`src/rtl/pwm_multi_pkg.sv`:
```
// Shared types and helpers for the multi-channel PWM generator.
//   pwm_mode_e : alignment mode encoding (edge = 0, center = 1)
//   dir_e      : shared counter direction state
//   cnt_width  : register width needed to count 0..n-1 (at least 1 bit)
package pwm_multi_pkg;

  typedef enum logic {
    PWM_MODE_EDGE   = 1'b0,
    PWM_MODE_CENTER = 1'b1
  } pwm_mode_e;

  typedef enum logic {
    DIR_UP   = 1'b0,
    DIR_DOWN = 1'b1
  } dir_e;

  function automatic int unsigned cnt_width(input int unsigned n);
    return (n > 32'd1) ? 32'($clog2(n)) : 32'd1;
  endfunction

endpackage

```
`src/rtl/pwm_multi_if.sv`:
```
// Control/data bundle between a PWM client and pwm_multi.
//   en           run enable
//   mode         0 = edge-aligned, 1 = center-aligned
//   load         strobe: capture level into the shadow registers
//   level        channel k duty at [k*W +: W]
//   out          PWM outputs, one per channel
//   period_start 1-clk pulse at each period commit
interface pwm_multi_if #(
  parameter int unsigned C_CHANNELS    = 4,
  parameter int unsigned C_LEVEL_WIDTH = 8
);

  logic                                  en;
  logic                                  mode;
  logic                                  load;
  logic [C_CHANNELS*C_LEVEL_WIDTH-1:0]   level;
  logic [C_CHANNELS-1:0]                 out;
  logic                                  period_start;

  modport master (
    output en, mode, load, level,
    input  out, period_start
  );

  modport slave (
    input  en, mode, load, level,
    output out, period_start
  );

endinterface

```
`src/rtl/pwm_multi_prescaler.sv`:
```
// Tick generator: counts 0..C_PRESCALE-1 while en=1 and flags the wrap cycle.
// Held at zero while en=0, so the first tick after enable is a full prescale
// interval away.
//   clk, rstb : clock, async active-low reset
//   en        : run enable
//   tick_c    : combinational, high in the last cycle of each prescale interval
module pwm_multi_prescaler
  import pwm_multi_pkg::*;
#(
  parameter int unsigned C_PRESCALE = 1
) (
  input  logic clk,
  input  logic rstb,
  input  logic en,
  output logic tick_c
);

  localparam int unsigned   PW   = cnt_width(C_PRESCALE);
  localparam logic [PW-1:0] LAST = PW'(C_PRESCALE - 32'd1);

  logic [PW-1:0] pcnt_q;

  // Prescale counter
  always_ff @(posedge clk or negedge rstb) begin
    if (!rstb) begin
      pcnt_q <= '0;
    end else if (!en || (pcnt_q == LAST)) begin
      pcnt_q <= '0;
    end else begin
      pcnt_q <= pcnt_q + PW'(1);
    end
  end

  assign tick_c = en && (pcnt_q == LAST);

endmodule

```
`src/rtl/pwm_multi.sv`:
```
// Multi-channel PWM generator with a prescaled shared time base, per-channel
// double-buffered duty levels and edge/center alignment.
//   clk, rstb : clock, async active-low reset
//   bus       : pwm_multi_if slave (en, mode, load, level in; out,
//               period_start out, both registered)
// New levels and mode are committed only at a period start, i.e. the tick on
// which the counter sits at 0 heading up, so pulses are never truncated.
module pwm_multi
  import pwm_multi_pkg::*;
#(
  parameter int unsigned C_CHANNELS    = 4,
  parameter int unsigned C_LEVEL_WIDTH = 8,
  parameter int unsigned C_PRESCALE    = 1
) (
  input  logic         clk,
  input  logic         rstb,
  pwm_multi_if.slave   bus
);

  localparam int unsigned  W       = C_LEVEL_WIDTH;
  localparam logic [W-1:0] M       = {W{1'b1}};
  localparam logic [W-1:0] CNT_TOP = M - W'(1);

  logic                  tick_c;
  logic                  ps_c;
  dir_e                  state_q, state_d;
  logic [W-1:0]          cnt_q, cnt_d;
  pwm_mode_e             mode_q;
  logic [C_CHANNELS-1:0] hit_c;
  logic [C_CHANNELS-1:0] out_q;
  logic                  ps_q;

  pwm_multi_prescaler #(
    .C_PRESCALE (C_PRESCALE)
  ) u_prescaler (
    .clk    (clk),
    .rstb   (rstb),
    .en     (bus.en),
    .tick_c (tick_c)
  );

  assign ps_c = tick_c && (cnt_q == '0) && (state_q == DIR_UP);

  // Counter/direction state register
  always_ff @(posedge clk or negedge rstb) begin
    if (!rstb) begin
      state_q <= DIR_UP;
      cnt_q   <= '0;
    end else begin
      state_q <= state_d;
      cnt_q   <= cnt_d;
    end
  end

  // Next state: end values are held one extra tick at each turnaround
  always_comb begin
    state_d = state_q;
    cnt_d   = cnt_q;
    if (!bus.en) begin
      state_d = DIR_UP;
      cnt_d   = '0;
    end else if (tick_c) begin
      if (state_q == DIR_UP) begin
        if (cnt_q == CNT_TOP) begin
          if (mode_q == PWM_MODE_CENTER) begin
            state_d = DIR_DOWN;
          end else begin
            cnt_d = '0;
          end
        end else begin
          cnt_d = cnt_q + W'(1);
        end
      end else begin
        if (cnt_q == '0) begin
          state_d = DIR_UP;
        end else begin
          cnt_d = cnt_q - W'(1);
        end
      end
    end
  end

  // Mode is sampled only at period start
  always_ff @(posedge clk or negedge rstb) begin
    if (!rstb) begin
      mode_q <= PWM_MODE_EDGE;
    end else if (ps_c) begin
      mode_q <= pwm_mode_e'(bus.mode);
    end
  end

  for (genvar k = 0; k < C_CHANNELS; k++) begin : g_ch
    logic [W-1:0] level_c;
    logic [W-1:0] shadow_q;
    logic [W-1:0] active_q;
    logic         pending_q;

    assign level_c = bus.level[k*W +: W];

    // Shadow/active double buffer; a load on the commit tick bypasses shadow
    always_ff @(posedge clk or negedge rstb) begin
      if (!rstb) begin
        shadow_q  <= '0;
        active_q  <= '0;
        pending_q <= 1'b0;
      end else begin
        if (bus.load) begin
          shadow_q <= level_c;
        end
        if (bus.load && ps_c) begin
          active_q  <= level_c;
          pending_q <= 1'b0;
        end else if (bus.load) begin
          pending_q <= 1'b1;
        end else if (ps_c && pending_q) begin
          active_q  <= shadow_q;
          pending_q <= 1'b0;
        end
      end
    end

    // Center mode: window [M-level, M-1] straddles the triangle top
    assign hit_c[k] = (mode_q == PWM_MODE_CENTER) ? (cnt_q >= (M - active_q))
                                                  : (cnt_q < active_q);
  end

  // Registered outputs
  always_ff @(posedge clk or negedge rstb) begin
    if (!rstb) begin
      out_q <= '0;
      ps_q  <= 1'b0;
    end else begin
      out_q <= bus.en ? hit_c : '0;
      ps_q  <= ps_c;
    end
  end

  assign bus.out          = out_q;
  assign bus.period_start = ps_q;

endmodule

```
`src/flat_wrapper.sv`:
```
// flat-port wrapper written by rule: the top's interface ports become plain ports
module pwm_multi_flat import pwm_multi_pkg::*;
#(
  parameter int unsigned C_CHANNELS    = 4,
  parameter int unsigned C_LEVEL_WIDTH = 8,
  parameter int unsigned C_PRESCALE    = 1
)
  (clk, rstb, bus_en, bus_mode, bus_load, bus_level, bus_out, bus_period_start);
  pwm_multi_if #(.C_CHANNELS(C_CHANNELS), .C_LEVEL_WIDTH(C_LEVEL_WIDTH)) bus_i ();
  input  logic clk;
  input  logic rstb;
  input wire logic [$bits(bus_i.en)-1:0] bus_en;
  input wire logic [$bits(bus_i.mode)-1:0] bus_mode;
  input wire logic [$bits(bus_i.load)-1:0] bus_load;
  input wire logic [$bits(bus_i.level)-1:0] bus_level;
  output wire logic [$bits(bus_i.out)-1:0] bus_out;
  output wire logic [$bits(bus_i.period_start)-1:0] bus_period_start;
  assign bus_i.en = bus_en;
  assign bus_i.mode = bus_mode;
  assign bus_i.load = bus_load;
  assign bus_i.level = bus_level;
  assign bus_out = bus_i.out;
  assign bus_period_start = bus_i.period_start;
  pwm_multi #(.C_CHANNELS(C_CHANNELS), .C_LEVEL_WIDTH(C_LEVEL_WIDTH), .C_PRESCALE(C_PRESCALE)) u_core (.clk(clk), .rstb(rstb), .bus(bus_i));
endmodule
```
`config.mk`:
```
export PLATFORM = asap7
export DESIGN_NAME = pwm_multi_flat
export DESIGN_NICKNAME = d
export VERILOG_FILES = /design/src/rtl/pwm_multi_pkg.sv /design/src/rtl/pwm_multi_if.sv /design/src/rtl/pwm_multi_prescaler.sv /design/src/rtl/pwm_multi.sv /design/src/flat_wrapper.sv
export SDC_FILE = /design/constraint.sdc
export NUM_CORES = 1
export LEC_CHECK = 0
export BUFFER_PORTS_ARGS = -buffer_cell BUFx2_ASAP7_75t_R
export CORE_MARGIN = 1
export CORE_UTILIZATION = 60
export CORNER = WC
export DETAILED_ROUTE_END_ITERATION = 12
export PLACE_DENSITY_LB_ADDON = 0.05
export SLEW_MARGIN = 5
export SYNTH_ARGS = -nofsm -noshare
export SYNTH_HDL_FRONTEND = slang
export SYNTH_SLANG_ARGS = --single-unit
```
`constraint.sdc`:
```
# times in ps, capacitances in fF
create_clock -name clk -period 980 [get_ports clk]
set_clock_uncertainty 10 [all_clocks]
set_input_delay 98 -clock clk [delete_from_list [all_inputs] [get_ports clk]]
set_output_delay 98 -clock clk [all_outputs]
set_load 1 [all_outputs]
```
After elaboration in Yosys (flattened, before gate mapping)
Index checks and enable logic that the tools add are counted.
Word-level totals
  flip-flop bits (word level): 84
  logic and storage cells: 106
  bits of input ports: 37
  output and inout bits: 5
Cells by class
  order comparisons: 8
  add/sub/neg operators: 7
  reduce and logical (&&, ||, !) cells: 24
  bitwise gates (word level): 2
  multiplexer cells: 42
  equality and inequality tests: 5
Operators with widths (count)
  $mux 8: 18
  $ge 8x8->1: 4
  $lt 8x8->1: 4
  $sub 8x8->8 const A: 4
  $mux 1: 23
  $reduce_bool 3->1: 4
  $add 8x1->8 const B: 1
  $eq 8x8->1 const B: 1
  $logic_and 1x1->1: 8
  $logic_not 8->1: 1
  $reduce_and 2->1: 4
  $reduce_bool 2->1: 4
  $sub 8x1->8 const B: 1
  $mux 4: 1
  $ne 2x1->1 const B: 2
  $ne 4x3->1 const B: 1
  $ne 3x3->1 const B: 1
  $reduce_and 3->1: 1
  $not 1->1: 2
  $add 1x1->1 const B: 1
  $logic_not 1->1: 1
  $logic_or 1x1->1: 1

Logic depth before layout (Yosys ltp)
  depth after elaboration: 8
  mapped depth: 9
  gate-level depth less buffers: 6

By module
From an unflattened synthesis, not the netlist that was laid out.
Unflattened totals
  cell total of the unflattened synthesis: 483
  area total of the unflattened synthesis: 71.588 um^2
By module, submodules not included
  pwm_multi: cells each 482, instances 1, area each 71.442 um^2, seq. area each 31.464 um^2
  pwm_multi_prescaler: cells each 1, instances 1, area each 0.146 um^2, seq. area each 0.000 um^2

Worst setup path before layout
No wires, ideal clock.
  kind: reg2reg
  start point: register u_core.cnt_q[7]
  end point: register u_core.out_q[1], in the netlist u_core.bus.out[1]
  data arrival time: 438.1 ps
  slack: 498.7 ps
  buffers on the path: 2
  library setup time: 33.3 ps
  clock period less this slack: 481.3 ps
  cell stages (with the launch flop): 9
  path through: DFFASRHQNx1 BUFx2 XNOR2x2 AO21x1 OR4x1 AO21x1 NAND3x1 OA211x2 BUFx2
Between the ends
  longest elaborated chain between the ends: 3
Ends and longest elaborated chain
  start: declaration: RTL line pwm_multi.sv:27  | logic [W-1:0] cnt_q, cnt_d;
  start signal: assignment: RTL line pwm_multi.sv:51  | cnt_q <= cnt_d;
  $lt 8x8->1 or $ge 8x8->1 (tied branches): RTL line pwm_multi.sv:124, pwm_multi.sv:123
  $mux 1 *: RTL line pwm_multi.sv:123  | assign hit_c[k] = (mode_q == PWM_MODE_CENTER) ? (cnt_q >= (M - active_q))
  $mux 4 *: RTL line pwm_multi.sv:133  | out_q <= bus.en ? hit_c : '0;
  end signal: assignment: RTL line pwm_multi.sv:133
  end: declaration: RTL line pwm_multi.sv:30  | logic [C_CHANNELS-1:0] out_q;
Every way passes the cells marked *; elsewhere a longest branch is shown, timed or not.
A chain may end at the register's enable or synchronous reset.

Final worst setup path
  start point: register u_core.cnt_q[1]
  end point: register u_core.g_ch[0].active_q[6]
Between the ends
  longest elaborated chain between the ends: 6
Ends and longest elaborated chain
  $logic_not 8->1 *: RTL line pwm_multi.sv:42  | assign ps_c = tick_c && (cnt_q == '0) && (state_q == DIR_UP);
  $logic_and 1x1->1 * (2 in a row): RTL line pwm_multi.sv:42
  $logic_and 1x1->1, on equally long branches: RTL line pwm_multi.sv:110, pwm_multi.sv:115
  $ne 2x1->1 (no line) or $reduce_bool 2->1 (tied branches)
  $reduce_and 2->1 (no line)
  end signal: assignment: RTL line pwm_multi.sv:111  | active_q <= level_c;
  end signal: assignment: RTL line pwm_multi.sv:116  | active_q <= shadow_q;
  end: declaration: RTL line pwm_multi.sv:95  | logic [W-1:0] active_q;
Marks and branches as above.

==> results.json <==
{
  "cts_resized": 0,
  "start_util_pct": 61.0,
  "placed_area_um2": 78.1,
  "viasPerCell": 7.33,
  "track_usage_pct": 10.3,
  "fin_ws_ps": 322,
  "die_h_um": 12.9,
  "arrival_ps": 713,
  "vias": 4960,
  "io_pins": 42,
  "firstDrtPassIters": 4,
  "worstMarginPinSlew_ps": 249,
  "finalMaxSlewViolations": 0,
  "setup_viol": 0,
  "n_fill_cell": 637,
  "place_inst": 661,
  "dieArea_um2": 168,
  "fin_area_um2": 80.0,
  "h-tree-depth": 3,
  "required_ps": 1035,
  "setup-tns-final_ps": 0,
  "antenna_left": 0,
  "criticalPathCategory": "reg -> reg",
  "fin_crit_ps": 658,
  "hold_viol": 0,
  "syn2layout_area_growth_pct": 11.3,
  "synth.cell_area_um2": 71.9,
  "clock_path_buffers": 2,
  "rsz0062_at_grt": "false",
  "root_buffer": "BUFx4",
  "clock-sinks": 83,
  "synthFlopType": "DFFASRHQNx1",
  "status": "finished, final reports clean",
  "synth_cells": 485,
  "critPathLaunchType": "flop",
  "synth-warning-count": 1,
  "synth_area_per_cell_um2": 0.148,
  "numCtsBuffers": 9,
  "remaining_drc_errors": 0,
  "synthArstFlopShare_pct": 100,
  "drtIter0Drc": 103,
  "fp.coreArea_um2": 118,
  "hpwl_um": 963,
  "hold_buffers": 0,
  "utilization_pct": 67.9,
  "synth.distinct_cells": 41,
  "cp_max_fo": 21,
  "timing.final.crit_share_pct": 67.2,
  "fin_cells": 677,
  "maxSlewHeadroom_pct": 22.2,
  "clk_pin_slew_worst_paths_ps": 38,
  "hold_class": "in -> reg",
  "ys_seq_elements": 83,
  "max_freq_mhz": 1520,
  "overflow": 0,
  "first_global_vias": 4643,
  "num_rows": 40,
  "place_congestion": 0.546,
  "pre_cts_slack_ps": 339,
  "die_w_um": 12.9,
  "whs_ps": 20.5,
  "leakage_nw": 735,
  "nets": 629,
  "clkLatencyLatePin_ps": 93,
  "cts_tree": "built",
  "grt_max_degree": 54,
  "finalWirelength_um": 1350,
  "num_antenna_cells": 0,
  "postCtsSetupBuffers": 0,
  "endpoint_kind": "flop",
  "port_buffers": 41,
  "drv_cap": 0,
  "power_uw": 248,
  "ir_drop_uv": 1920,
  "drive_above_1_share_pct": 32.7,
  "synth-seq-area-share_pct": 43.8,
  "grt_pass1_wl_um": 2230,
  "wire_per_inst_um": 1.99,
  "powerDensity_nw_per_um2": 3110
}
==> Yosys cell counts, types with 10 or more instances <==
| cell | number | area, um2 |
|---|---|---|
| AO22x1 | 14 | 1.84 |
| AO21x1 | 61 | 5.34 |
| AND2x2 | 15 | 1.31 |
| DFFASRHQNx1 | 83 | 31.5 |
| MAJx2 | 15 | 1.97 |
| XNOR2x2 | 10 | 1.60 |
| NOR2x1 | 30 | 2.62 |
| OA211x2 | 17 | 1.98 |
| OA21x2 | 44 | 4.49 |
| INVx1 | 33 | 1.44 |
| OR2x2 | 12 | 1.05 |
| AND3x1 | 10 | 0.875 |
| BUFx2 | 20 | 1.46 |
| NAND2x1 | 35 | 3.06 |
==> kinds of logic after synthesis <==
logic type,count (synthesis),synth area share (%)
other,1,0.0608
XOR/XNOR,13,2.90
flip-flops,83,43.8
buffers and inverters,66,6.43
AND/OR/NAND/NOR,133,17.5
AO/OA/AOI/OAI,174,26.7
adder cells (fa/ha/maj),15,2.74
==> worst paths after layout <==
kind | start | endpoint | slack [ps] | cells after the start
min in group asynchronous | rstb | u_core.g_ch[2].shadow_q[3]$_DFFE_PN0P_ | 25 | 1
max | u_core.cnt_q[1]$_DFFE_PN0P_ | u_core.g_ch[0].active_q[6]$_DFFE_PN0P_ | 322 | 6
min reg2reg | u_core.g_ch[0].shadow_q[0]$_DFFE_PN0P_ | u_core.g_ch[0].shadow_q[0]$_DFFE_PN0P_ | 86 | 2
max in group asynchronous | rstb | u_core.cnt_q[3]$_DFFE_PN0P_ | 728 | 2
max reg2reg | u_core.cnt_q[1]$_DFFE_PN0P_ | u_core.g_ch[0].active_q[6]$_DFFE_PN0P_ | 322 | 6
min | bus_mode | u_core.mode_q$_DFFE_PN0P_ | 20 | 2
==> cells in the final DEF (no fill, tap or decap), types with 17 or more instances in the layout <==
master | netlist | routed
OA21x2 | 44 | 44
NAND2x1 | 35 | 35
DFFASRHQNx1 | 83 | 83
AO21x1 | 61 | 61
NOR2x1 | 30 | 30
INVx1 | 33 | 33
BUFx2 | 20 | 45
OA211x2 | 17 | 17
TIEHIx1 | 1 | 83
==> layout make-up <==
| type | count | area (um2) | share of cell area (%) |
|---|---|---|---|
| timing repair buffer | 46 | 3.38 | 4.23 |
| inverter | 34 | 1.50 | 1.88 |
| multi-input combinational | 335 | 35.8 | 44.7 |
| clock buffer | 14 | 1.72 | 2.15 |
| clock inverter | 2 | 0.190 | 0.237 |
| sequential | 83 | 31.5 | 39.3 |
| tap | 80 | 2.33 | 2.92 |
| tie | 83 | 3.63 | 4.54 |
==> critical path, stage by stage (launching register included) <==
cell	delay, ps
DFFASRHQNx1	191
AND4x2	109
AND2x4	40
AND5x2	120
NAND2x2	73
NAND2x1	35
OA21x2	38
==> power by group <==
part	leakage [nW]	internal (mW)	total [mW]	switching (mW)
Combinational	498	0.0506	0.0872	0.0361
Clock	33.1	0.0260	0.0521	0.0260
Sequential	204	0.0902	0.109	0.0188
==> sequential cells by signal, indices dropped and copies added, names as in the netlist <==
signal and count:
u_core.g_ch.shadow_q 32, u_core.g_ch.active_q 32, u_core.mode_q 1, u_core.state_q 1, u_core.bus.period_start 1, u_core.cnt_q 8
u_core.bus.out 4, u_core.g_ch.pending_q 4
==> metal layers <==
layer / routed length [um] / track usage, % / vias up
M7: 0 / 0 / -
M6: 0 / 0 / 0
M5: 35 / 3.11 / 0
M4: 122 / 2.23 / 45
M3: 704 / 21.5 / 297
M2: 487 / 23.8 / 2780
M1: - / - / 1838
No activity file was read; power rests on OpenSTA's default activity.
